[config.mk]
export PLATFORM = asap7
export DESIGN_NAME = gate_vector_decoder
export DESIGN_NICKNAME = d
export VERILOG_FILES = /design/src/rtl/gate_pkg.sv /design/src/rtl/gate_bank_encode.sv /design/src/rtl/gate_vector_decoder.sv
export SDC_FILE = /design/constraint.sdc
export NUM_CORES = 1
export LEC_CHECK = 0
export ABC_AREA = 1
export ABC_CLOCK_PERIOD_IN_PS = 770
export BUFFER_PORTS_ARGS = -buffer_cell BUFx2_ASAP7_75t_R
export CAP_MARGIN = 20
export CORE_AREA = 1 1 8.1 8.3
export CORNER = WC
export DETAILED_ROUTE_END_ITERATION = 12
export DIE_AREA = 0 0 9.1 9.3
export HOLD_SLACK_MARGIN = 5.0
export PLACE_DENSITY_LB_ADDON = 0.2
export SYNTH_ARGS = -nofsm -noshare
export SYNTH_HDL_FRONTEND = slang
export SYNTH_SLANG_ARGS = --single-unit
[constraint.sdc]
# times in ps, capacitances in fF
create_clock -name clk -period 770 [get_ports clk]
set_input_delay 154 -clock clk [delete_from_list [all_inputs] [get_ports clk]]
set_output_delay 154 -clock clk [all_outputs]
set_load 1 [all_outputs]
[src/rtl/gate_pkg.sv]
// Shared definitions for the gate-vector decoder: bit positions, FSM states, defaults.
package gate_pkg;
  localparam int GATE_W = 7;
  localparam int AND_I  = 0;
  localparam int NAND_I = 1;
  localparam int OR_I   = 2;
  localparam int NOR_I  = 3;
  localparam int NOT_I  = 4;
  localparam int XOR_I  = 5;
  localparam int XNOR_I = 6;

  localparam int CNT_W_DEF        = 8;
  localparam int FAULT_THRESH_DEF = 3;

  typedef enum logic [1:0] {OK, SUSPECT, FAULT} fsm_e;

  typedef struct packed {
    logic a;
    logic b;
  } pair_t;

  // Priority decode: and, then nor, then not(a), else the remaining pair.
  function automatic pair_t decode_pair(input logic [GATE_W-1:0] v);
    pair_t p;
    if (v[AND_I])      p = '{a: 1'b1, b: 1'b1};
    else if (v[NOR_I]) p = '{a: 1'b0, b: 1'b0};
    else if (!v[NOT_I]) p = '{a: 1'b1, b: 1'b0};
    else               p = '{a: 1'b0, b: 1'b1};
    return p;
  endfunction
endpackage

[src/rtl/gate_bank_encode.sv]
// Combinational model of the two-input gate bank: (a,b) -> packed 7-bit output vector.
module gate_bank_encode
  import gate_pkg::*;
(
  input  logic              a_i,
  input  logic              b_i,
  output logic [GATE_W-1:0] vec_o
);
  always_comb begin
    vec_o         = '0;
    vec_o[AND_I]  = a_i & b_i;
    vec_o[NAND_I] = ~(a_i & b_i);
    vec_o[OR_I]   = a_i | b_i;
    vec_o[NOR_I]  = ~(a_i | b_i);
    vec_o[NOT_I]  = ~a_i;
    vec_o[XOR_I]  = a_i ^ b_i;
    vec_o[XNOR_I] = ~(a_i ^ b_i);
  end
endmodule

[src/rtl/gate_vector_decoder.sv]
// Recovers (a,b) from a gate-bank vector, flags illegal vectors, tracks error stats/fault FSM.
// Define GATE_DEC_MASK_EN to add the registered err_mask output.
module gate_vector_decoder
  import gate_pkg::*;
#(
  parameter int CNT_W        = CNT_W_DEF,
  parameter int FAULT_THRESH = FAULT_THRESH_DEF
) (
  input  logic              clk,
  input  logic              rst_n,
  input  logic              in_valid,
  output logic              in_ready,
  input  logic [GATE_W-1:0] gate_vec,
  output logic              out_valid,
  input  logic              out_ready,
  output logic              a_out,
  output logic              b_out,
  output logic              vec_err,
  output logic [CNT_W-1:0]  err_cnt,
  output logic              fault,
  input  logic              clr
`ifdef GATE_DEC_MASK_EN
  ,
  output logic [GATE_W-1:0] err_mask
`endif
);
  localparam logic [3:0] THR = 4'(FAULT_THRESH);

  logic              accept, bad;
  pair_t             dec;
  logic [GATE_W-1:0] enc;

  logic              out_valid_q, out_valid_d;
  pair_t             pair_q, pair_d;
  logic              err_q, err_d;
  logic [CNT_W-1:0]  err_cnt_q, err_cnt_d;
  logic [3:0]        cons_q, cons_d, cons_inc;
  fsm_e              state_q, state_d;

  assign in_ready = !out_valid_q || out_ready;
  assign accept   = in_valid && in_ready;
  assign dec      = decode_pair(gate_vec);
  assign bad      = (enc != gate_vec);
  assign cons_inc = (cons_q == 4'hF) ? cons_q : cons_q + 4'd1;

  gate_bank_encode u_enc (.a_i(dec.a), .b_i(dec.b), .vec_o(enc));

  always_comb begin
    out_valid_d = out_valid_q;
    pair_d      = pair_q;
    err_d       = err_q;
    if (accept) begin
      out_valid_d = 1'b1;
      pair_d      = dec;
      err_d       = bad;
    end else if (out_ready) begin
      out_valid_d = 1'b0;
    end
  end

  // clr overrides any accepted vector for counters and FSM, but not for output data.
  always_comb begin
    err_cnt_d = err_cnt_q;
    cons_d    = cons_q;
    state_d   = state_q;
    if (clr) begin
      err_cnt_d = '0;
      cons_d    = '0;
      state_d   = OK;
    end else if (accept) begin
      if (bad) begin
        err_cnt_d = (err_cnt_q == {CNT_W{1'b1}}) ? err_cnt_q
                                                 : err_cnt_q + {{(CNT_W-1){1'b0}}, 1'b1};
        cons_d    = cons_inc;
        if (state_q != FAULT) state_d = (cons_inc >= THR) ? FAULT : SUSPECT;
      end else begin
        cons_d = '0;
        if (state_q == SUSPECT) state_d = OK;
      end
    end
  end

  always_ff @(posedge clk or negedge rst_n) begin
    if (!rst_n) begin
      out_valid_q <= 1'b0;
      pair_q      <= '0;
      err_q       <= 1'b0;
      err_cnt_q   <= '0;
      cons_q      <= '0;
    end else begin
      out_valid_q <= out_valid_d;
      pair_q      <= pair_d;
      err_q       <= err_d;
      err_cnt_q   <= err_cnt_d;
      cons_q      <= cons_d;
    end
  end

  always_ff @(posedge clk or negedge rst_n) begin
    if (!rst_n) state_q <= OK;
    else        state_q <= state_d;
  end

`ifdef GATE_DEC_MASK_EN
  logic [GATE_W-1:0] mask_q;
  always_ff @(posedge clk or negedge rst_n) begin
    if (!rst_n)      mask_q <= '0;
    else if (accept) mask_q <= enc ^ gate_vec;
  end
  assign err_mask = mask_q;
`endif

  assign out_valid = out_valid_q;
  assign a_out     = pair_q.a;
  assign b_out     = pair_q.b;
  assign vec_err   = err_q;
  assign err_cnt   = err_cnt_q;
  assign fault     = (state_q == FAULT);
endmodule

==> results of run 1 <==
## worst paths after layout
path,end,slack [ps]
worst max-delay path,err_cnt[6],330
worst min-delay path,cons_q[0],93
worst max register to register,err_cnt[6],330
worst min register to register,cons_q[0],93
max in group asynchronous,cons_q[3],639
min in group asynchronous,err_cnt[4],95
## cells by family (layout without fill, tap and decap cells)
| kind of cell | count (synthesis) | after routing | share of synthesized area |
|---|---|---|---|
| AOI/OAI and AO/OA | 36 | 36 | 0.1988 |
| DFF | 18 | 18 | 0.3524 |
| buffers and inverters | 33 | 60 | 0.08057 |
| other | 1 | 18 | 0.002259 |
| and+or+nand+nor | 67 | 67 | 0.3396 |
| xor gates and xnor gates | 3 | 3 | 0.02636 |
## per-layer routing
layer | GRT usage | up-vias | share of wire
M3 | 0.1154 | 62 | 0.50
M5 | 0.02352 | 0 | 0.037
M2 | 0.1192 | 740 | 0.38
M4 | 0.01258 | 13 | 0.078
M7 | 0 | - | 0
M1 | - | 560 | -
M6 | 0 | 0 | 0
## through the flow
step | util | total power, W | setup slack, ps
after floorplan | - | 0.00003075 | 348.8
after global placement | 0.4703 | 0.00003476 | 269.7
after detailed placement | 0.4703 | 0.00003504 | 261.0
after CTS | 0.4748 | 0.00004450 | 328.8
after global routing | 0.4748 | 0.00004606 | 305.2
final | 0.4748 | 0.00004415 | 330.0
## layout make-up
cell class	count	area share
Multi-Input combinational cell	106	0.4638
Inverter	32	0.06246
Clock buffer	3	0.009276
Timing Repair Buffer	25	0.07730
Tap cell	52	0.06432
Tie cell	18	0.03340
Sequential cell	18	0.2894
## flip-flops by register name (all words and copies together) (netlist names)
signal and cells:
a_out 1, state_q 2, err_cnt 8, out_valid 1
b_out 1, cons_q 4, vec_err 1
## critical path, cell delays in order, from the launching register on
cell         delay (ps)
DFFASRHQNx1         118
NOR2x2               40
NAND2x2              37
NOR2x2               28
NAND3x1              42
NOR2x1               29
OAI21x1              67
NAND2x1              29
NAND2x1              21
## power breakdown
group | internal (W) | switching (W) | total (W) | leakage, nW
Combinational | 0.00000635 | 0.00000978 | 0.0000163 | 177
Sequential | 0.0000167 | 0.00000133 | 0.0000181 | 37.4
Clock | 0.00000316 | 0.00000658 | 0.00000975 | 2.83
## synth_stat cells (all sizes together)
cell / number
NAND2: 35
INV: 32
DFFASRHQN: 18
NOR2: 15
AO21: 11
AOI21: 8
OA21: 8
AND3: 7
OAI21: 6
AND2: 4
NAND3: 4
OAI22: 3
XNOR2: 3
AND4: 1
BUF: 1
OR2: 1
TIEHI: 1
==> metrics.yaml, run 1 <==
logic_synthesis:
  synthCells: 158
  post-synth-top-area-cell: "DFFASRHQNx1"
  synthesis.area_sq_um: 19.36
  yosysWarningCount: 1
  ys_ff_latch: 18
  avgSynthCellArea_sq_um: 0.1225
  yosys.cell_types.count: 21
  yosysSeqAreaShare: 0.3524
  synth_top_area_frac: 0.3524
  synth_area_leaders: "DFFASRHQNx1 35%, NAND2x1 14%, INVx1 6.1%, NOR2x1 5.4%, AO21x1 5.0%"
layout:
  area_growth_pct: 21.76
  multi_input_area_sq_um: 10.94
  final_common_cell: "NAND2x1"
  diodes: 0
  drive_gt1_frac: 0.2673
  regArea_sq_um: 6.823
  final-instance-count-excl-fill: 254
  nFillCells: 265
  final_cell_mix: "31 x NAND2x1, 28 x BUFx2, 27 x INVx1"
  design_area_sq_um: 23.58
  nNetsFinal: 216
routing:
  drtPass1Iterations: 2
  m3_length_um: 174
  drcViolationCount: 0
  wl_m2_um: 132
  wl_m4_um: 27
  wirelength_um: 347
  via_per_inst: 5.413
  vias: 1375
  drtIter0Drc: 15
  wire_per_inst_um: 1.366
  ant_nets: 0
pwr:
  peakVddDrop_v: 0.0004327
  power_density_nw_per_um2: 1873
  p_leak_nw: 217.6
die:
  dieArea_sq_um: 84.63
  die_x_um: 9.100
  core_area_sq_um: 49.66
  ios: 26
  die_y_um: 9.300
  num_rows: 26
  start_util: 0.3899
sta:
  drv_slew: 0
  hold-worst-slack_ps: 93.35
  maxSlewHeadroom: 0.5974
  tns_ps: 0
  min_period_ps: 440.0
  post-route-period-util: 0.5715
  rsz0062_at_grt: "false"
  finalClockSkew_ps: 5.371
  tightest_slew_ps: 128.8
  timing.fmax_mhz: 2273
  setup_viol: 0
  hold_viol: 0
grt:
  grt_pass1_wl_um: 604
  grtUsageTotal: 0.05583
  grt-ovfl-total: 0
  grt_max_degree: 19
  grt_pass1_vias: 1454
clock_tree:
  cts_root_buffer: "BUFx2"
  ctsHtreeMaxLevel: 1
  clk_latency_ps: 66
  clockBufferDepth: 2
  post_cts_resized: 0
  numCtsBuffers: 3
  cts_tree: "built"
  ctsHoldBuffers: 0
  cts.sinks: 18
  cts_setup_buffers: 0
  path_clk_slew_ps: 48
setup_path:
  cp_max_fo: 7
  cp-end-kind: "register"
  critical_path_class: "register to register"
  crit-reg2reg-launch: "err_cnt[1]"
  rr_worst_depth: 8
  crit_arrival_ps: 480
  critPathLaunchType: "register"
  cp.required_ps: 810
  startpoint: "err_cnt[1]"
placement:
  place_hpwl_um: 284.9
  place.gp.congestion: 0.5451
  postPlaceCellArea_sq_um: 23.36
  placed_cells: 251
  portBuffers: 25
outcome:
  status: "finished, final reports clean"
run:
  maxCapViolCount: 0
hold_path:
  min_from: "cons_q[0]"
  hp-class: "register to register"
  whs_path_depth: 1
Power figures use the tool's default switching activity.
==> run 2: changes to the inputs <==
ABC_CLOCK_PERIOD_IN_PS = 450   (was 770)
clock period = 450 ps   (was 770 ps; I/O delays follow)
==> metrics.yaml, run 2 (synthesized netlist as in run 1, its figures left out) <==
layout:
  final-instance-count-excl-fill: 259  # was 254
  largest_register_ffs: 8  # unchanged
  drive_gt1_frac: 0.2850  # was 0.2673
  design_area_sq_um: 24.12  # was 23.58 sq um
  diodes: 0  # unchanged
  final_cell_mix: "31 x NAND2x1, 31 x BUFx2, 27 x INVx1"  # was 31 x NAND2x1, 28 x BUFx2, 27 x INVx1
  nFillCells: 300  # was 265
  fin_util: 0.4856  # was 0.4748
  nNetsFinal: 220  # was 216
  area_growth_pct: 24.55  # was 21.76%
run:
  maxCapViolCount: 0  # unchanged
clock_tree:
  ctsHtreeMaxLevel: 1  # unchanged
  cts_root_buffer: "BUFx2"  # unchanged
  cts_tree: "built"  # unchanged
  cts.sinks: 18  # unchanged
  path_clk_slew_ps: 51  # was 48 ps
  post_cts_resized: 0  # unchanged
  clockBufferDepth: 2  # unchanged
  numCtsBuffers: 3  # unchanged
  clk_latency_ps: 67  # was 66 ps
setup_path:
  cp.required_ps: 491  # was 810 ps
  cp_max_fo: 7  # unchanged
  crit_arrival_ps: 453  # was 480 ps
  critical_path_class: "register to register"  # unchanged
  critPathLaunchType: "register"  # unchanged
  cp-end-kind: "register"  # unchanged
placement:
  place.gp.congestion: 0.4959  # was 0.5451
  place_hpwl_um: 287.9  # was 284.9 um
  postPlaceCellArea_sq_um: 23.58  # was 23.36 sq um
  portBuffers: 25  # unchanged
  placed_cells: 254  # was 251
pwr:
  sw_frac_of_total: 0.3738  # was 0.4007
  combPwrFrac: 0.347  # was 0.369
  p_sw_w: 0.00003080  # was 0.00001769 W
  power_density_nw_per_um2: 3416  # was 1873 nW/um^2
  clkPwrFrac: 0.277  # was 0.221
  seq_power_share: 0.375  # was 0.410
  p_leak_nw: 227.6  # was 217.6 nW
  p_total_w: 0.00008239  # was 0.00004415 W
  p_int_w: 0.00005136  # was 0.00002624 W
  peakVddDrop_v: 0.001059  # was 0.0004327 V
sta:
  maxSlewHeadroom: 0.6046  # was 0.5974
  rsz0062_at_grt: "false"  # unchanged
  post-route-period-util: 0.9153  # was 0.5715
  tns_ps: 0  # unchanged
  setup_viol: 0  # unchanged
  min_period_ps: 411.9  # was 440.0 ps
  timing.fmax_mhz: 2428  # was 2273 MHz
  hold_viol: 0  # unchanged
  tightest_slew_ps: 126.5  # was 128.8 ps
  drv_slew: 0  # unchanged
  finalClockSkew_ps: 7.171  # was 5.371 ps
grt:
  grt_pass1_wl_um: 581  # was 604 um
  grtUsageTotal: 0.05346  # was 0.05583
  grt-ovfl-total: 0  # unchanged
  grt_pass1_vias: 1381  # was 1454
  grt_max_degree: 19  # unchanged
routing:
  drtIter0Drc: 15  # unchanged
  wirelength_um: 342  # was 347 um
  ant_nets: 0  # unchanged
  drcViolationCount: 0  # unchanged
  wire_per_inst_um: 1.320  # was 1.366 um
  vias: 1366  # was 1375
  via_per_inst: 5.274  # was 5.413
  drtPass1Iterations: 4  # was 2
die:
  core_area_sq_um: 49.66  # unchanged
  die_x_um: 9.100  # unchanged
  ios: 26  # unchanged
  die_y_um: 9.300  # unchanged
  dieArea_sq_um: 84.63  # unchanged
  num_rows: 26  # unchanged
  start_util: 0.3899  # unchanged
outcome:
  status: "finished, final reports clean"  # unchanged
hold_path:
  hp-class: "primary input to async pin"  # was register to register
==> run 2: cell types whose count changed in the layout (fill, tap and decap cells not counted) <==
cell,change
BUFx6f,+1
BUFx8,+1
BUFx2,+3
==> run 2: layout make-up <==
type                       count  area, sq um  area share
clock buffer                   4       0.3937     0.01632
tap                           52        1.516     0.06288
multi-input combinational    106        10.94      0.4534
sequential                    18        6.823      0.2830
inverter                      32        1.473     0.06106
tie                           18       0.7873     0.03265
timing repair buffer          29        2.187     0.09069
==> run 2: critical path, cell delays in order, from the launching register on <==
cell         delay [ps]
DFFASRHQNx1         116
NOR2x2               42
NAND2x2              36
NOR2x2               27
NAND3x1              41
NOR2x1               28
OAI21x1              25
BUFx6f               36
NAND2x1              17
NAND2x1              17
==> run 2: through the flow <==
step	hold WS (ps)	worst slack, ps
floorplan	61.75	47.93
global placement	93.71	17.85
detailed placement	94.32	15.53
CTS	28.12	12.28
global route	28.58	21.08
finish	29.60	38.11
==> run 2: power by group through the flow <==
stage          sequential [W]  combinational, W  clock [W]
3_3_place_gp        0.0000318         0.0000280          0
2_1_floorplan       0.0000315         0.0000210          0
5_1_grt             0.0000311         0.0000304  0.0000243
3_5_place_dp        0.0000317         0.0000284          0
6_report            0.0000309         0.0000286  0.0000228
4_1_cts             0.0000309         0.0000285  0.0000233
==> run 2: metal layers <==
layer  global-route usage  up-vias  wire length [um]
M7                      0        -                 0
M6                      0        0                 0
M1                      -      568                 -
M5                0.02402        0                14
M2                 0.1121      728               131
M3                 0.1088       53               173
M4                0.01509       17                22
==> run 2: path summary, 6_finish.rpt <==
kind	start	end	slack [ps]	depth (start not counted)
max in group asynchronous	rst_n	err_cnt[7]	383	1
hold / removal	rst_n	err_cnt[3]	30	1
hold reg to reg	err_cnt[7]	err_cnt[7]	93	1
min in group clk	in_valid	out_valid	48	2
setup / recovery	err_cnt[0]	err_cnt[6]	38	9
setup reg to reg	err_cnt[0]	err_cnt[6]	38	9
==> run 2: repair_timing <==
item | in CTS | in global routing
setup endpoints to repair | 0 | 7
hold buffers | 0 | 0
setup buffers | 0 | 1
endpoints found under the hold margin | 0 | 0
==> run 3: changes to the inputs <==
ABC_AREA = default   (was 1)
BUFFER_PORTS_ARGS = default   (was -buffer_cell BUFx2_ASAP7_75t_R)
CORE_AREA = 1 1 7.5 7.7   (was 1 1 8.1 8.3)
DIE_AREA = 0 0 8.5 8.7   (was 0 0 9.1 9.3)
DONT_BUFFER_PORTS = 1   (was default)
==> metrics.yaml, run 3 <==
setup_path:
  crit_family: "simple AND/OR/NAND/NOR gates"  # unchanged
  rr_worst_depth: 6  # was 9
  critPathMaxStageDelay_ps: 104  # was 116 ps
  cp.required_ps: 496  # was 491 ps
  critical_path_class: "register to register"  # unchanged
  critPathLaunchType: "register"  # unchanged
  crit-reg2reg-launch: "err_cnt[3]"  # was err_cnt[0]
  cp_cell_sequence: "OR4x1 > OR5x1 > INVx1 > OR5x2 > OR3x1 > AND3x1"  # was NOR2x2 > NAND2x2 > NOR2x2 > NAND3x1 > NOR2x1 > OAI21x1 > BUFx6f > NAND2x1 > NAND2x1
  cp_slowest_cell: "DFFASRHQNx1"  # unchanged
  regToRegSetupSlack_ps: 21  # was 38 ps
  reg2reg_to: "err_cnt[6]"  # unchanged
  cp_num_buf_inv: 1  # unchanged
  cp_max_fo: 7  # unchanged
  cp-end-kind: "register"  # unchanged
  crit_arrival_ps: 475  # was 453 ps
layout:
  regArea_sq_um: 6.823  # unchanged
  multi_input_area_sq_um: 7.655  # was 10.94 sq um
  area_growth_pct: 14.67  # was 24.55%
  drive_gt1_frac: 0.1745  # was 0.2850
  largest_register_ffs: 8  # unchanged
  nFillCells: 241  # was 300
  final_common_cell: "INVx1"
  final_cell_mix: "27 x INVx1, 18 x DFFASRHQNx1, 18 x TIEHIx1"  # was 31 x NAND2x1, 31 x BUFx2, 27 x INVx1
  fin_util: 0.4489  # was 0.4856
  nNetsFinal: 162  # was 220
  diodes: 0  # unchanged
clock_tree:
  numCtsBuffers: 3  # unchanged
  ctsHtreeMaxLevel: 1  # unchanged
  clockBufferDepth: 2  # unchanged
  cts_root_buffer: "BUFx2"  # unchanged
  path_clk_slew_ps: 49  # was 51 ps
  cts.sinks: 18  # unchanged
  post_cts_resized: 0  # unchanged
  cts_tree: "built"  # unchanged
  clk_latency_ps: 66  # was 67 ps
grt:
  grt_max_degree: 19  # unchanged
  grt-ovfl-total: 0  # unchanged
  grt_pass1_vias: 1120  # was 1381
  grt_pass1_wl_um: 510  # was 581 um
  grtUsageTotal: 0.05415  # was 0.05346
hold_path:
  min_from: "in_valid"
  whs_path_depth: 2
  hp-class: "primary input to register"  # was primary input to async pin
  hold_end: "out_valid"
routing:
  drcViolationCount: 0  # unchanged
  drtIter0Drc: 22  # was 15
  ant_nets: 0  # unchanged
  via_per_inst: 6.127  # was 5.274
  wirelength_um: 305  # was 342 um
  drtPass1Iterations: 4  # unchanged
  vias: 1207  # was 1366
  wire_per_inst_um: 1.548  # was 1.320 um
logic_synthesis:
  ys.flop_type: "DFFASRHQNx1"  # unchanged
  yosysWarningCount: 1  # unchanged
  ys_ff_latch: 18  # unchanged
  post-synth-top-area-cell: "DFFASRHQNx1"  # unchanged
  avgSynthCellArea_sq_um: 0.1264  # was 0.1225 sq um
  synthesis.area_sq_um: 16.30  # was 19.36 sq um
  synth.cells.most_frequent: "27 x INVx1, 18 x DFFASRHQNx1, 14 x AND3x1, 8 x NAND2x1, 7 x AO21x1"  # was 31 x NAND2x1, 27 x INVx1, 18 x DFFASRHQNx1, 12 x NOR2x1, 11 x AO21x1
  synth-async-reset-ratio: 1.000  # unchanged
  synth_area_leaders: "DFFASRHQNx1 42%, AND3x1 7.5%, INVx1 7.2%, NAND2x1 4.3%, AO21x1 3.8%"  # was DFFASRHQNx1 35%, NAND2x1 14%, INVx1 6.1%, NOR2x1 5.4%, AO21x1 5.0%
  yosysSeqAreaShare: 0.4186  # was 0.3524
  synth_top_area_frac: 0.4186  # was 0.3524
  yosys.cell_types.count: 27  # was 21
  synthCells: 129  # was 158
  synth_most_common_cell: "INVx1"  # was NAND2x1
placement:
  portBuffers: 0  # was 25
  place.gp.congestion: 0.5119  # was 0.4959
  place_hpwl_um: 234.2  # was 287.9 um
sta:
  tns_ps: 0  # unchanged
  drv_slew: 0  # unchanged
  min_period_ps: 429.0  # was 411.9 ps
  finalClockSkew_ps: 5.558  # was 7.171 ps
  post-route-period-util: 0.9533  # was 0.9153
  setup_viol: 0  # unchanged
  maxSlewHeadroom: 0.4894  # was 0.6046
  tightest_slew_ps: 163.4  # was 126.5 ps
  rsz0062_at_grt: "false"  # unchanged
  hold_viol: 0  # unchanged
  timing.fmax_mhz: 2331  # was 2428 MHz
pwr:
  power_density_nw_per_um2: 3237  # was 3416 nW/um^2
  peakVddDrop_v: 0.0006736  # was 0.001059 V
  p_total_w: 0.00006051  # was 0.00008239 W
  p_leak_nw: 169.8  # was 227.6 nW
die:
  num_rows: 24  # was 26
  ios: 26  # unchanged
  die_y_um: 8.700  # was 9.300 um
  dieArea_sq_um: 73.95  # was 84.63 sq um
  start_util: 0.3915  # was 0.3899
  core_area_sq_um: 41.64  # was 49.66 sq um
  die_x_um: 8.500  # was 9.100 um
run:
  maxCapViolCount: 0  # unchanged
outcome:
  status: "finished, final reports clean"  # unchanged
-- run 3: area by class of cell --
| class | count | share of cell area |
|---|---|---|
| repair buffers | 5 | 0.01950 |
| inverters | 28 | 0.06786 |
| flip-flops and latches | 18 | 0.3651 |
| multi-input cells | 76 | 0.4095 |
| clock buffers | 4 | 0.02106 |
| tie cells | 18 | 0.04212 |
| well taps | 48 | 0.07488 |
-- run 3: kinds of logic (layout without fill, tap and decap cells) --
kind of cell,count (synthesis),in the layout,synth area share
other,1,18,0.002683
flip-flops,18,18,0.4186
AND/OR/NAND/NOR,50,50,0.2898
buffers and inverters,34,37,0.1091
AO/OA/AOI/OAI,26,26,0.1798
-- run 3: worst register-to-register path, stage delays in order (launching register included) --
cell	delay [ps]
DFFASRHQNx1	104
OR4x1	76
OR5x1	104
INVx1	22
OR5x2	41
OR3x1	26
AND3x1	35
-- run 3: how the worst max path moves through the flow --
stage | slack (ps) | depth (start not counted) | to | startpoint
6_report | 21 | 6 | err_cnt[6] | err_cnt[3]
3_5_place_dp | 23 | 6 | err_cnt[6] | err_cnt[3]
2_1_floorplan | 30 | 6 | err_cnt[5] | err_cnt[3]
5_1_grt | 7 | 6 | err_cnt[6] | err_cnt[3]
3_3_place_gp | 30 | 6 | err_cnt[6] | err_cnt[3]
4_1_cts | 22 | 6 | err_cnt[6] | err_cnt[3]
-- run 3: what timing repair did --
| item | 4_1_cts | 5_1_grt |
|---|---|---|
| endpoints found under the hold margin | 20 | 0 |
| setup buffers | 0 | 0 |
| hold buffers | 2 | 0 |
| setup endpoints to repair | 0 | 0 |
-- run 3: per-layer routing --
metal	vias to the layer above	GRT usage	part of all wire	wire, um
M6	0	0	0	0
M4	14	0.02389	0.10	32
M2	660	0.1204	0.38	116
M7	-	0	0	0
M1	464	-	-	-
M5	0	0.01970	0.043	13
M3	69	0.1020	0.47	142
-- run 3: where the power goes --
part | leakage (nW) | switching [W] | internal, W
clock network | 6.13 | 0.0000113 | 0.0000112
registers | 37.5 | 0.00000146 | 0.0000257
logic | 126 | 0.00000664 | 0.00000404
total | 170 | 0.0000194 | 0.0000409
-- run 3: metrics by stage --
stage	instances	area, sq um	setup WS, ps	hold WS, ps
2_1_floorplan	146	17.04	30.16	61.75
3_3_place_gp	191	18.15	30.32	62.36
3_5_place_dp	191	18.15	22.68	62.22
4_1_cts	197	18.69	21.79	11.24
5_1_grt	197	18.69	7.307	9.485
6_report	197	18.69	20.99	13.48
